==> src/rtl/alu_seq_if.sv <==
// Request/response bundle between operand fetch, the sequential ALU and writeback.
// Signal names follow the ALU's established port names.
interface alu_seq_if #(
    parameter int unsigned WIDTH = 32
);
    logic             in_valid;
    logic             in_ready;
    logic [WIDTH-1:0] A;
    logic [WIDTH-1:0] B;
    logic [3:0]       ALUOp;
    logic             out_valid;
    logic             out_ready;
    logic [WIDTH-1:0] Result;
    logic             Zero;
    logic             Carry;
    logic             Overflow;
    logic             Illegal;

    modport master (
        output in_valid, A, B, ALUOp, out_ready,
        input  in_ready, out_valid, Result, Zero, Carry, Overflow, Illegal
    );

    modport slave (
        input  in_valid, A, B, ALUOp, out_ready,
        output in_ready, out_valid, Result, Zero, Carry, Overflow, Illegal
    );
endinterface

==> src/rtl/alu_seq.sv <==
// Sequential ALU with a registered result and status flags, a valid/ready handshake on both sides,
// and an iterative shift-add multiplier that takes WIDTH cycles.
module alu_seq #(
    parameter int unsigned WIDTH  = 32,
    parameter int unsigned MUL_EN = 1
) (
    input logic      clk,
    input logic      rst_n,
    alu_seq_if.slave bus
);
    localparam int unsigned SHW = $clog2(WIDTH);
    localparam logic [SHW-1:0] CntLast = SHW'(WIDTH - 1);

    localparam logic [3:0] OpAdd  = 4'd0;
    localparam logic [3:0] OpAnd  = 4'd1;
    localparam logic [3:0] OpOr   = 4'd2;
    localparam logic [3:0] OpNor  = 4'd3;
    localparam logic [3:0] OpSub  = 4'd4;
    localparam logic [3:0] OpXor  = 4'd5;
    localparam logic [3:0] OpSlt  = 4'd6;
    localparam logic [3:0] OpSltu = 4'd7;
    localparam logic [3:0] OpSll  = 4'd8;
    localparam logic [3:0] OpSrl  = 4'd9;
    localparam logic [3:0] OpSra  = 4'd10;
    localparam logic [3:0] OpMul  = 4'd11;

    typedef enum logic [1:0] {StIdle, StMul, StDone} state_e;

    state_e             state_q, state_d;
    logic [2*WIDTH-1:0] acc_q, acc_d;
    logic [2*WIDTH-1:0] mcand_q, mcand_d;
    logic [WIDTH-1:0]   mplier_q, mplier_d;
    logic [SHW-1:0]     cnt_q, cnt_d;
    logic [WIDTH-1:0]   result_q, result_d;
    logic               zero_q, zero_d;
    logic               carry_q, carry_d;
    logic               ovf_q, ovf_d;
    logic               illegal_q, illegal_d;

    logic [WIDTH:0]     sum_add, sum_sub;
    logic [SHW-1:0]     shamt;
    logic [WIDTH-1:0]   alu_res;
    logic               alu_c, alu_v, alu_ill, is_mul;
    logic [2*WIDTH-1:0] acc_next;

    // Single-cycle datapath, evaluated on the live request operands at accept.
    always_comb begin
        sum_add = {1'b0, bus.A} + {1'b0, bus.B};
        sum_sub = {1'b0, bus.A} + {1'b0, ~bus.B} + {{WIDTH{1'b0}}, 1'b1};
        shamt   = bus.B[SHW-1:0];
        is_mul  = (bus.ALUOp == OpMul) && (MUL_EN != 0);
        alu_res = '0;
        alu_c   = 1'b0;
        alu_v   = 1'b0;
        alu_ill = 1'b0;
        case (bus.ALUOp)
            OpAdd: begin
                alu_res = sum_add[WIDTH-1:0];
                alu_c   = sum_add[WIDTH];
                alu_v   = (bus.A[WIDTH-1] == bus.B[WIDTH-1]) &&
                          (sum_add[WIDTH-1] != bus.A[WIDTH-1]);
            end
            OpSub: begin
                alu_res = sum_sub[WIDTH-1:0];
                alu_c   = sum_sub[WIDTH];
                alu_v   = (bus.A[WIDTH-1] != bus.B[WIDTH-1]) &&
                          (sum_sub[WIDTH-1] != bus.A[WIDTH-1]);
            end
            OpAnd:   alu_res = bus.A & bus.B;
            OpOr:    alu_res = bus.A | bus.B;
            OpNor:   alu_res = ~(bus.A | bus.B);
            OpXor:   alu_res = bus.A ^ bus.B;
            OpSlt:   alu_res = WIDTH'($signed(bus.A) < $signed(bus.B));
            OpSltu:  alu_res = WIDTH'(bus.A < bus.B);
            OpSll:   alu_res = bus.A << shamt;
            OpSrl:   alu_res = bus.A >> shamt;
            OpSra:   alu_res = $unsigned($signed(bus.A) >>> shamt);
            OpMul:   alu_ill = (MUL_EN == 0);
            default: alu_ill = 1'b1;
        endcase
    end

    always_comb begin
        state_d   = state_q;
        acc_d     = acc_q;
        mcand_d   = mcand_q;
        mplier_d  = mplier_q;
        cnt_d     = cnt_q;
        result_d  = result_q;
        zero_d    = zero_q;
        carry_d   = carry_q;
        ovf_d     = ovf_q;
        illegal_d = illegal_q;
        acc_next  = acc_q + (mplier_q[0] ? mcand_q : '0);
        case (state_q)
            StIdle: begin
                if (bus.in_valid) begin
                    if (is_mul) begin
                        acc_d     = '0;
                        mcand_d   = {{WIDTH{1'b0}}, bus.A};
                        mplier_d  = bus.B;
                        cnt_d     = '0;
                        illegal_d = 1'b0;
                        state_d   = StMul;
                    end else begin
                        result_d  = alu_res;
                        zero_d    = (alu_res == '0) && !alu_ill;
                        carry_d   = alu_c;
                        ovf_d     = alu_v;
                        illegal_d = alu_ill;
                        state_d   = StDone;
                    end
                end
            end
            StMul: begin
                acc_d    = acc_next;
                mcand_d  = mcand_q << 1;
                mplier_d = mplier_q >> 1;
                cnt_d    = cnt_q + 1'b1;
                if (cnt_q == CntLast) begin
                    result_d = acc_next[WIDTH-1:0];
                    zero_d   = (acc_next[WIDTH-1:0] == '0);
                    carry_d  = 1'b0;
                    ovf_d    = |acc_next[2*WIDTH-1:WIDTH];
                    state_d  = StDone;
                end
            end
            StDone: begin
                if (bus.out_ready) begin
                    illegal_d = 1'b0;
                    state_d   = StIdle;
                end
            end
            default: state_d = StIdle;
        endcase
    end

    always_ff @(posedge clk or negedge rst_n) begin
        if (!rst_n) begin
            state_q   <= StIdle;
            acc_q     <= '0;
            mcand_q   <= '0;
            mplier_q  <= '0;
            cnt_q     <= '0;
            result_q  <= '0;
            zero_q    <= 1'b0;
            carry_q   <= 1'b0;
            ovf_q     <= 1'b0;
            illegal_q <= 1'b0;
        end else begin
            state_q   <= state_d;
            acc_q     <= acc_d;
            mcand_q   <= mcand_d;
            mplier_q  <= mplier_d;
            cnt_q     <= cnt_d;
            result_q  <= result_d;
            zero_q    <= zero_d;
            carry_q   <= carry_d;
            ovf_q     <= ovf_d;
            illegal_q <= illegal_d;
        end
    end

    assign bus.in_ready  = rst_n && (state_q == StIdle);
    assign bus.out_valid = (state_q == StDone);
    assign bus.Result    = result_q;
    assign bus.Zero      = zero_q;
    assign bus.Carry     = carry_q;
    assign bus.Overflow  = ovf_q;
    assign bus.Illegal   = illegal_q;
endmodule
==> src/flat_wrapper.sv <==
// flat-port wrapper written by rule: the top's interface ports become plain ports
module alu_seq_flat 
#(
    parameter int unsigned WIDTH  = 32,
    parameter int unsigned MUL_EN = 1
)
  (clk, rst_n, bus_in_valid, bus_A, bus_B, bus_ALUOp, bus_out_ready, bus_in_ready, bus_out_valid, bus_Result, bus_Zero, bus_Carry, bus_Overflow, bus_Illegal);
  alu_seq_if #(.WIDTH(WIDTH)) bus_i ();
  input logic clk;
  input logic rst_n;
  input wire logic [$bits(bus_i.in_valid)-1:0] bus_in_valid;
  input wire logic [$bits(bus_i.A)-1:0] bus_A;
  input wire logic [$bits(bus_i.B)-1:0] bus_B;
  input wire logic [$bits(bus_i.ALUOp)-1:0] bus_ALUOp;
  input wire logic [$bits(bus_i.out_ready)-1:0] bus_out_ready;
  output wire logic [$bits(bus_i.in_ready)-1:0] bus_in_ready;
  output wire logic [$bits(bus_i.out_valid)-1:0] bus_out_valid;
  output wire logic [$bits(bus_i.Result)-1:0] bus_Result;
  output wire logic [$bits(bus_i.Zero)-1:0] bus_Zero;
  output wire logic [$bits(bus_i.Carry)-1:0] bus_Carry;
  output wire logic [$bits(bus_i.Overflow)-1:0] bus_Overflow;
  output wire logic [$bits(bus_i.Illegal)-1:0] bus_Illegal;
  assign bus_i.in_valid = bus_in_valid;
  assign bus_i.A = bus_A;
  assign bus_i.B = bus_B;
  assign bus_i.ALUOp = bus_ALUOp;
  assign bus_i.out_ready = bus_out_ready;
  assign bus_in_ready = bus_i.in_ready;
  assign bus_out_valid = bus_i.out_valid;
  assign bus_Result = bus_i.Result;
  assign bus_Zero = bus_i.Zero;
  assign bus_Carry = bus_i.Carry;
  assign bus_Overflow = bus_i.Overflow;
  assign bus_Illegal = bus_i.Illegal;
  alu_seq #(.WIDTH(WIDTH), .MUL_EN(MUL_EN)) u_core (.clk(clk), .rst_n(rst_n), .bus(bus_i));
endmodule
==> config.mk <==
export PLATFORM = asap7
export DESIGN_NAME = alu_seq_flat
export DESIGN_NICKNAME = d
export VERILOG_FILES = /design/src/rtl/alu_seq_if.sv /design/src/rtl/alu_seq.sv /design/src/flat_wrapper.sv
export SDC_FILE = /design/constraint.sdc
export NUM_CORES = 1
export LEC_CHECK = 0
export ABC_AREA = 1
export CAP_MARGIN = 20
export CORE_UTILIZATION = 29
export CORNER = TC
export DETAILED_ROUTE_END_ITERATION = 8
export DONT_BUFFER_PORTS = 1
export PLACE_DENSITY_LB_ADDON = 0.12
export SETUP_SLACK_MARGIN = 10.0
export SYNTH_ARGS = -nofsm -noshare
export SYNTH_HDL_FRONTEND = slang
export SYNTH_SLANG_ARGS = --single-unit
==> constraint.sdc <==
# times in ps, capacitances in fF
create_clock -name clk -period 715 [get_ports clk]
set_input_delay 35.75 -clock clk [delete_from_list [all_inputs] [get_ports clk]]
set_output_delay 35.75 -clock clk [all_outputs]
set_load 0.5 [all_outputs]
==> flow_metrics.py, run 1 <==
metrics = {
    "yosys": {
        "synth_area_leader_cell": "DFFASRHQNx1",
        "synthArstFlopShare_pct": 100,
        "synth_cells": 4090,
        "synth-xor-area-share_pct": 5.50,
        "synth_top_area_share_pct": 17.4,
        "yosysWarnings": 1,
        "syn-cell-area_um2": 442,
        "synth_compound_area_share_pct": 34.6,
        "synth-main-ff-cell": "DFFASRHQNx1",
        "ys_seq_elements": 203,
        "synth_comb_area_leader": "compound AO/OA/AOI/OAI gates",
        "synth_area_leaders": "DFFASRHQNx1 17%, NAND2x1 12%, OAI21x1 11%",
        "synth_fa_ha_area_share_pct": 0.274,
        "yosys.area_share.simple_pct": 32.6,
        "synth.avg_cell_area_um2": 0.108,
        "ys_seq_area_share_pct": 17.4,
        "synth_cell_types": 44,
    },
    "timing": {
        "finalMaxSlewViolations": 0,
        "skew_ps": 10.4,
        "setup_viol_count_final": 0,
        "rsz0062_at_grt": "false",
        "tns_ps": 0,
        "tightest_slew_ps": 276,
        "fin_crit_ps": 596,
        "fin_crit_sh_pct": 83.3,
        "maxSlewHeadroom_pct": 13.7,
        "hold_viol_final": 0,
        "fmax_mhz": 1680,
    },
    "floorplanning": {
        "fp.dieH_um": 41.0,
        "dieArea_mm2": 0.00168,
        "pin_count": 110,
        "fp-row-count": 144,
        "initial_core_util_pct": 29.1,
        "fp.dieW_um": 41.0,
        "core-area_mm2": 0.00152,
    },
    "critical_path": {
        "cp_data_required_time_ps": 787,
        "endpoint_kind": "flop",
        "path_class": "reg2reg",
        "r2r_end": "u_core.bus.Overflow",
        "cp_max_fo": 29,
        "worst-r2r-setup-slack_ps": 119,
        "worst_setup_path_start_kind": "flop",
        "reg2reg_depth": 18,
        "reg2reg_from": "u_core.mplier_q[0]",
        "arrival_ps": 668,
    },
    "clock_network": {
        "cts_root_buf": "BUFx8",
        "clk_pin_slew_ps": 16,
        "cts_tree": "done",
        "cts_sinks": 203,
        "cts_made_buffers": 17,
        "clock_path_buffers": 3,
        "h-tree-depth": 1,
        "post_cts_resized": 0,
        "clock_latency_ps": 94,
    },
    "routing": {
        "drtIter0Drc": 495,
        "firstDrtPassIters": 4,
        "wirelength_um": 17100,
        "dr_wl_m4_um": 1450,
        "drt-vias-per-instance": 8.07,
        "wl_per_cell_um": 3.69,
        "wl_m2_um": 6770,
        "drc": 0,
        "wl_m3_um": 8570,
        "vias": 37400,
        "ant_nets": 0,
    },
    "final_layout": {
        "layout_common_cells": "588 x NAND2x1, 580 x INVx1, 516 x NOR2x1",
        "drive_gt1_share_pct": 17.3,
        "diodes": 0,
        "design_area_um2": 465,
        "final_core_util_pct": 30.7,
        "fill_cells": 7916,
        "syn_to_final_growth_pct": 5.25,
        "final_nets": 4349,
        "mostFrequentLayoutCell": "NAND2x1",
        "fin_cells": 4640,
    },
    "hold_path": {
        "hold_class": "in2reg",
        "whs_path_depth": 3,
        "hold_path.startpoint": "bus_A[11]",
        "hold_path_end": "u_core.mcand_q[11]",
    },
    "global_route": {
        "grt_overflow": 0,
        "grt_max_degree": 171,
        "grt_pass1_wl_um": 23200,
        "grt_pass1_vias": 31500,
        "grt_usage_pct": 11.9,
    },
    "pwr": {
        "powerDensity_mw_per_mm2": 3620,
        "comb_power_share_pct": 53.7,
        "p_switching_mw": 0.791,
        "p_clk_share_pct": 18.8,
        "max-vdd-ir-drop_uv": 1670,
        "power.internal_mw": 0.891,
        "power.total_mw": 1.68,
        "p_leak_nw": 360,
        "seq_power_share_pct": 27.5,
        "switching_share_pct": 47.0,
    },
    "place": {
        "io_buffer_count": 0,
        "placed_cell_area_um2": 449,
        "hpwl_um": 13700,
        "place_inst": 4486,
        "finalWeightedCongestion": 0.635,
    },
    "run_status": {
        "status": "complete, no violations",
    },
    "run": {
        "cap_violations": 0,
    },
}
-- synthesized netlist by cell type (all sizes together) (31+ instances only) --
| master | count |
|---|---|
| AOI21 | 391 |
| OAI21 | 399 |
| AND2 | 170 |
| OR3 | 60 |
| OA21 | 97 |
| XNOR2 | 31 |
| XOR2 | 120 |
| BUF | 198 |
| AO32 | 68 |
| AO21 | 331 |
| DFFASRHQN | 203 |
| NOR3 | 35 |
| NAND3 | 58 |
| NOR2 | 539 |
| AND3 | 52 |
| INV | 599 |
| NAND2 | 603 |
| OA211 | 59 |
-- through the flow --
stage	hold WS, ps	setup WS (ps)
3_5_place_dp	20.3	122
4_1_cts	0.729	125
2_1_floorplan	14.6	191
5_1_grt	3.59	93.7
3_3_place_gp	20.6	125
6_report	8.93	119
-- per-layer routing --
layer	share of wire, %	vias up	GRT usage, %
M7	0	-	0
M6	0	0	0
M5	1.8	0	1.43
M4	8.5	161	3.43
M3	50	1788	25.2
M2	40	22000	27.5
M1	-	13500	-
-- registers in the layout, summed over array words and instances, names as in the netlist --
register / flops
u_core.bus.Carry: 1
u_core.bus.Zero: 1
u_core.mplier_q: 32
u_core.bus.Illegal: 1
u_core.acc_q: 64
u_core.mcand_q: 64
u_core.cnt_q: 5
u_core.bus.Overflow: 1
u_core.state_q: 2
u_core.bus.Result: 32
-- cell families (layout without fill, tap and decap cells) --
family | count (synthesis) | after routing
AOI/OAI and AO/OA | 1391 | 1391
xor gates and xnor gates | 151 | 151
adders and majority gates | 7 | 7
buffers and inverters | 797 | 784
DFF | 203 | 203
other | 1 | 203
and+or+nand+nor | 1540 | 1540
-- cell type report --
cell class	instances	area (µm²)	area share, %
multi-input combinational	3089	322	69.3
sequential	203	77.0	16.6
inverter	599	26.5	5.71
timing repair buffer	160	13.4	2.89
tap	361	10.5	2.26
tie	203	8.88	1.91
clock buffer	21	5.70	1.23
clock inverter	4	0.496	0.107
-- critical path, cell delays in order (launching register included) --
cell and delay (ps):
DFFASRHQNx1 114, INVx2 59, BUFx6f 41, AO21x1 36, NAND2x1 32, NOR2x1 30
NAND2x1 28, NOR2x1 29, NAND3x1 28, INVx1 15, OAI21x1 10, AOI21x1 18
OAI21x1 17, NOR2x1 15, NAND2x1 17, NOR2x1 15, NAND2x1 17, OAI21x1 16
NAND2x2 12
-- worst max path at each step --
stage | from | end | slack (ps)
6_report | u_core.mplier_q[0] | u_core.bus.Overflow | 119
5_1_grt | u_core.mplier_q[0] | u_core.bus.Overflow | 94
4_1_cts | u_core.mplier_q[0] | u_core.bus.Overflow | 125
3_5_place_dp | bus_B[0] | u_core.bus.Zero | 122
3_3_place_gp | bus_B[0] | u_core.bus.Zero | 125
2_1_floorplan | bus_A[18] | u_core.bus.Zero | 191
-- power groups by stage --
stage,Sequential [mW],Combinational [mW],Clock (mW)
after detailed placement,0.468,0.879,0
after global routing,0.468,0.943,0.334
final,0.462,0.903,0.317
after CTS,0.463,0.902,0.324
after floorplan,0.451,0.794,0
after global placement,0.468,0.879,0
-- what timing repair did --
item | 4_1_cts | 5_1_grt
hold endpoints to repair | 158 | 0
hold buffers | 128 | 0
setup endpoints to repair | 0 | 0
setup buffers | 0 | 0
No activity file was read; power rests on OpenSTA's default activity.
==> inputs of run 2 (changes only) <==
--- a/config.mk
+++ b/config.mk
@@ -5,7 +5,7 @@
 export SDC_FILE = /design/constraint.sdc
 export NUM_CORES = 1
 export LEC_CHECK = 0
-export ABC_AREA = 1
+export ABC_AREA = 0
 export CAP_MARGIN = 20
 export CORE_UTILIZATION = 29
 export CORNER = TC
==> constraint.sdc (replaced) <==
# times in ps, capacitances in fF
create_clock -name clk -period 600 [get_ports clk]
set_input_delay 30 -clock clk [delete_from_list [all_inputs] [get_ports clk]]
set_output_delay 30 -clock clk [all_outputs]
set_load 0.5 [all_outputs]
==> flow_metrics.py, run 2 <==
metrics = {
    "run_status": {
        "status": "finished with violations",
        "violations": "max-slew violations, negative setup slack",
    },
    "clock_network": {
        "cts_sinks": 203,
        "cts_tree": "done",
        "cts_root_buf": "BUFx8",
        "clk_pin_slew_ps": 20,
        "clock_path_buffers": 3,
        "cts_made_buffers": 17,
        "clock_latency_ps": 96,
        "h-tree-depth": 1,
    },
    "routing": {
        "ant_nets": 0,
        "drt-vias-per-instance": 9.18,
        "wl_m2_um": 6210,
        "wl_per_cell_um": 4.01,
        "firstDrtPassIters": 4,
        "wl_m3_um": 8520,
        "drc": 0,
        "drtIter0Drc": 988,
        "wirelength_um": 16400,
        "dr_wl_m4_um": 1230,
        "vias": 37600,
    },
    "pwr": {
        "seq_power_share_pct": 21.2,
        "p_switching_mw": 1.97,
        "power.total_mw": 4.35,
        "powerDensity_mw_per_mm2": 9690,
        "switching_share_pct": 45.4,
        "p_leak_nw": 352,
        "power.internal_mw": 2.38,
        "comb_power_share_pct": 69.6,
        "max-vdd-ir-drop_uv": 5580,
        "p_clk_share_pct": 9.2,
    },
    "final_layout": {
        "fill_cells": 7091,
        "layout_common_cells": "322 x AO21x1, 261 x AND2x2, 252 x INVx1",
        "final_core_util_pct": 31.3,
        "drive_gt1_share_pct": 40.1,
        "largestRegisters": "u_core.acc_q: 64 flops, u_core.mcand_q: 64 flops",
        "diodes": 0,
        "final_nets": 3815,
        "syn_to_final_growth_pct": 6.96,
        "mostFrequentLayoutCell": "AO21x1",
    },
    "yosys": {
        "syn-cell-area_um2": 420,
        "synth_cell_types": 50,
        "synth-main-ff-cell": "DFFASRHQNx1",
        "synth_cells": 3532,
        "ys_seq_elements": 203,
        "synth_most_common_cell": "AO21x1",
        "ys_seq_area_share_pct": 18.3,
        "synth_area_leader_cell": "DFFASRHQNx1",
        "synth_area_leaders": "DFFASRHQNx1 18%, AO21x1 6.7%, OA211x2 6.1%",
        "synthTopCellsByCount": "322 x AO21x1, 320 x BUFx2, 261 x AND2x2",
        "synthArstFlopShare_pct": 100,
        "yosysWarnings": 1,
        "synth.avg_cell_area_um2": 0.119,
        "synth_top_area_share_pct": 18.3,
    },
    "critical_path": {
        "reg2reg_depth": 18,
        "cp_data_required_time_ps": 684,
        "worst_setup_path_start_kind": "flop",
        "arrival_ps": 685,
        "path_class": "reg2reg",
        "r2r_end": "u_core.bus.Overflow",
        "worst-r2r-setup-slack_ps": -2,
        "cp_max_fo": 22,
        "endpoint_kind": "flop",
        "crit_end": "u_core.bus.Overflow",
        "reg2reg_from": "u_core.mplier_q[0]",
        "crit_start": "u_core.mplier_q[0]",
    },
    "global_route": {
        "grt_pass1_vias": 31400,
        "grt_max_degree": 148,
        "grt_pass1_wl_um": 22500,
        "grt_usage_pct": 11.7,
        "grt_overflow": 0,
    },
    "place": {
        "hpwl_um": 12500,
        "io_buffer_count": 0,
        "finalWeightedCongestion": 0.646,
    },
    "timing": {
        "rsz0062_at_grt": "true",
        "maxSlewHeadroom_pct": -0.153,
        "finalMaxSlewViolations": 3,
        "tightest_slew_ps": 320,
        "fin_crit_sh_pct": 100,
        "setup_viol_count_final": 1,
        "fin_crit_ps": 602,
        "setup_slack_ps": -1.55,
        "fmax_mhz": 1660,
        "skew_ps": 10.5,
        "hold_viol_final": 0,
    },
    "floorplanning": {
        "fp.dieW_um": 40.0,
        "fp-row-count": 140,
        "fp.dieH_um": 40.0,
        "core-area_mm2": 0.00143,
        "initial_core_util_pct": 29.2,
        "pin_count": 110,
        "dieArea_mm2": 0.00160,
    },
    "run": {
        "cap_violations": 0,
    },
    "hold_path": {
        "hold_class": "in2reg",
    },
}
run 2: power by group through the flow:
stage | Clock (mW) | Combinational, mW | Sequential, mW
2_1_floorplan | 0 | 2.63 | 0.739
3_3_place_gp | 0 | 3.01 | 0.934
3_5_place_dp | 0 | 2.99 | 0.932
4_1_cts | 0.408 | 3.03 | 0.924
5_1_grt | 0.423 | 3.15 | 0.944
6_report | 0.400 | 3.03 | 0.924
run 2: critical path, stage by stage (launching register included):
cell	delay, ps
DFFASRHQNx1	69
BUFx6f	27
BUFx6f	26
BUFx4f	35
NOR2x1	17
XNOR2x2	42
AO32x1	39
BUFx3	25
AND2x2	20
OA21x2	23
AO21x1	26
BUFx3	26
OA211x2	32
OR2x2	24
XOR2x2	27
OR5x1	52
NOR3x1	16
AND5x1	39
AOI221x1	15
run 2: kinds of logic after synthesis:
kind of cell               Yosys count  share of synthesized area (%)
adders and majority gates           92                           2.95
other                                1                         0.0104
AOI/OAI and AO/OA                 1327                           37.4
DFF                                203                           18.3
and+or+nand+nor                   1071                           23.2
xor gates and xnor gates           242                           9.25
buffers and inverters              596                           8.83
run 2: what timing repair did:
action | 4_1_cts | 5_1_grt
endpoints found under the setup margin | 2 | 2
endpoints found under the hold margin | 170 | 1
pin swaps | 6 | 0
hold buffers | 106 | 1
setup buffers | 2 | 0
run 2: area by class of cell:
cell class,count,area (µm²),area share [%]
Multi-Input combinational cell,2732,306,68.1
Sequential cell,203,77.0,17.1
Timing Repair Buffer,329,29.2,6.51
Inverter,253,11.1,2.47
Tap cell,351,10.2,2.28
Tie cell,203,8.88,1.98
Clock buffer,24,6.17,1.37
Clock inverter,5,0.539,0.120
run 2: worst min-delay path by stage:
stage	endpoint	slack, ps	depth (start not counted)	startpoint
floorplan	u_core.acc_q[0]	9	0	rst_n
global placement	u_core.acc_q[33]	31	1	rst_n
detailed placement	u_core.acc_q[33]	33	1	rst_n
CTS	u_core.mcand_q[16]	0.3	4	bus_A[16]
global route	u_core.mplier_q[9]	0.04	4	bus_B[9]
finish	u_core.mplier_q[9]	5	4	bus_B[9]
run 2: metal layers:
metal	share of wire, %	GRT usage, %	vias to the layer above
M4	7.5	2.38	200
M5	2.9	2.16	2
M3	52	25.7	2108
M7	0.055	0.0618	-
M2	38	26.0	22200
M6	0	0	2
M1	-	-	13100
run 2: stage by stage:
step | setup slack (ps) | hold slack (ps) | setup TNS [ps] | cells | cell area, µm²
floorplan | -85.6 | 8.84 | -177 | 3734 | 429
global placement | -2.25 | 30.9 | -3.58 | 3962 | 434
detailed placement | -1.64 | 32.8 | -1.64 | 3962 | 434
CTS | 0.992 | 0.252 | 0 | 4099 | 449
global route | -15.3 | 0.0364 | -28.2 | 4100 | 449
finish | -1.55 | 5.03 | -1.55 | 4100 | 449
==> inputs of run 3 (changes only) <==
--- a/config.mk
+++ b/config.mk
@@ -6,7 +6,8 @@
 export NUM_CORES = 1
 export LEC_CHECK = 0
 export ABC_AREA = 0
-export CAP_MARGIN = 20
+export CELL_PAD_IN_SITES_DETAIL_PLACEMENT = 0
+export CELL_PAD_IN_SITES_GLOBAL_PLACEMENT = 1
 export CORE_UTILIZATION = 29
 export CORNER = TC
 export DETAILED_ROUTE_END_ITERATION = 8
==> constraint.sdc (replaced) <==
# times in ps, capacitances in fF
create_clock -name clk -period 600 [get_ports clk]
set_input_delay 0 -clock clk [delete_from_list [all_inputs] [get_ports clk]]
set_output_delay 0 -clock clk [all_outputs]
set_load 0.5 [all_outputs]
==> flow_metrics.py, run 3 (same netlist as run 2, synthesis figures left out) <==
metrics = {
    "floorplanning": {
        "core-area_mm2": 0.00143,
        "initial_core_util_pct": 29.2,
        "fp-row-count": 140,
        "dieArea_mm2": 0.00160,
        "fp.dieW_um": 40.0,
        "fp.dieH_um": 40.0,
        "pin_count": 110,
    },
    "final_layout": {
        "largestRegisters": "u_core.acc_q: 64 flops, u_core.mcand_q: 64 flops",
        "mostFrequentLayoutCell": "AO21x1",
        "design_area_um2": 461,
        "final_nets": 3960,
        "drive_gt1_share_pct": 42.6,
        "fin_cells": 4245,
        "syn_to_final_growth_pct": 9.90,
        "final_core_util_pct": 32.1,
        "layout_common_cells": "322 x AO21x1, 261 x AND2x2, 251 x INVx1",
        "fill_cells": 7349,
        "diodes": 0,
    },
    "routing": {
        "wl_per_cell_um": 4.07,
        "dr_wl_m4_um": 1290,
        "wl_m2_um": 6460,
        "wirelength_um": 17300,
        "drc": 0,
        "drt-vias-per-instance": 9.09,
        "vias": 38600,
        "firstDrtPassIters": 5,
        "drtIter0Drc": 948,
        "wl_m3_um": 9020,
        "ant_nets": 0,
    },
    "place": {
        "io_buffer_count": 0,
        "hpwl_um": 12900,
        "finalWeightedCongestion": 0.629,
        "dp_slack_ps": -2.37,
        "place_inst": 3982,
        "placed_cell_area_um2": 435,
    },
    "clock_network": {
        "cts_root_buf": "BUFx8",
        "cts_made_buffers": 16,
        "h-tree-depth": 1,
        "clock_path_buffers": 3,
        "cts_tree": "done",
        "clk_pin_slew_ps": 17,
        "clock_latency_ps": 93,
        "cts_sinks": 203,
    },
    "critical_path": {
        "cp_data_required_time_ps": 683,
        "slowest_stage": "DFFASRHQNx1",
        "arrival_ps": 680,
        "worst-r2r-setup-slack_ps": 3,
        "path_class": "reg2reg",
        "cp_max_fo": 26,
        "critical_path.cell_chain": "BUFx6f -> BUFx10 -> NOR2x2 -> XNOR2x2 -> AO32x1 -> AND4x2 -> NAND3x1 -> AOI221x1 -> OR3x1 -> AO21x1 -> OR5x1 -> OR5x1 -> NOR3x1 -> AND5x1 -> AOI221x1",
        "endpoint_kind": "flop",
        "slowest_delay_ps": 72,
        "worst_setup_path_start_kind": "flop",
    },
    "pwr": {
        "power.total_mw": 4.44,
        "p_leak_nw": 369,
        "max-vdd-ir-drop_uv": 4500,
        "powerDensity_mw_per_mm2": 9630,
    },
    "timing": {
        "fin_crit_ps": 597,
        "finalMaxSlewViolations": 17,
        "maxSlewHeadroom_pct": -5.80,
        "whs_ps": 6.67,
        "skew_ps": 9.15,
        "hold_viol_final": 0,
        "tns_ps": 0,
        "tightest_slew_ps": 339,
        "fmax_mhz": 1680,
        "rsz0062_at_grt": "true",
        "fin_crit_sh_pct": 99.5,
        "setup_slack_ps": 3.23,
        "setup_viol_count_final": 0,
    },
    "global_route": {
        "grt_pass1_vias": 32400,
        "grt_overflow": 0,
        "grt_pass1_wl_um": 23500,
        "grt_max_degree": 148,
        "grt_usage_pct": 12.3,
    },
    "run_status": {
        "status": "finished with violations",
        "violations": "max-slew violations",
    },
    "run": {
        "cap_violations": 0,
    },
    "hold_path": {
        "hold_class": "in2reg",
    },
}
run 3: changes by cell type in the layout (fill, tap and decap cells not counted), moves of 4 or more:
cell and delta:
BUFx6f -6, BUFx3 +23, NOR2x2 +4, BUFx8 -4
NOR2x1 -4, BUFx2 +122
run 3: area by class of cell:
cell class,count,area (µm²),area share [%]
Multi-Input combinational cell,2732,306,66.4
Timing Repair Buffer,475,41.1,8.91
Tap cell,351,10.2,2.22
Clock buffer,20,5.47,1.19
Clock inverter,8,1.27,0.275
Inverter,253,11.1,2.41
Sequential cell,203,77.0,16.7
Tie cell,203,8.88,1.93
run 3: worst paths after layout:
check                                      startpoint                     to  cells past startpoint
min in group asynchronous                       rst_n       u_core.acc_q[50]                      6
max in group asynchronous                       rst_n     u_core.mcand_q[13]                      8
worst min register to register  u_core.bus.Result[11]  u_core.bus.Result[11]                      1
worst max-delay path               u_core.mplier_q[0]    u_core.bus.Overflow                     15
worst min-delay path                        bus_B[30]    u_core.mplier_q[30]                      5
worst max register to register     u_core.mplier_q[0]    u_core.bus.Overflow                     15
run 3: power breakdown:
| part | internal [mW] | switching (mW) |
|---|---|---|
| sequential | 0.632 | 0.309 |
| combinational | 1.60 | 1.52 |
| clock | 0.199 | 0.187 |
| total | 2.43 | 2.01 |
run 3: critical path, delay by kind of cell (launching register included):
family                 cells  cell delay (ps)
AO/OA/AOI/OAI              4              119
XOR/XNOR                   1               40
buffers and inverters      2               61
flip-flops                 1               72
AND/OR/NAND/NOR            8              268
run 3: layer usage:
| layer | track usage (%) | vias to the layer above | share of wire [%] |
|---|---|---|---|
| M1 | - | 13400 | - |
| M2 | 26.9 | 22800 | 37 |
| M3 | 27.3 | 2225 | 52 |
| M4 | 2.75 | 225 | 7.5 |
| M5 | 2.17 | 2 | 2.8 |
| M6 | 0 | 0 | 0 |
| M7 | 0 | - | 0 |
run 3: timing repair:
item | CTS | global route
hold endpoints to repair | 218 | 1
pin swaps | 11 | 9
cloned | 0 | 0
hold buffers | 228 | 1
setup buffers | 2 | 2
endpoints found under the setup margin | 2 | 5
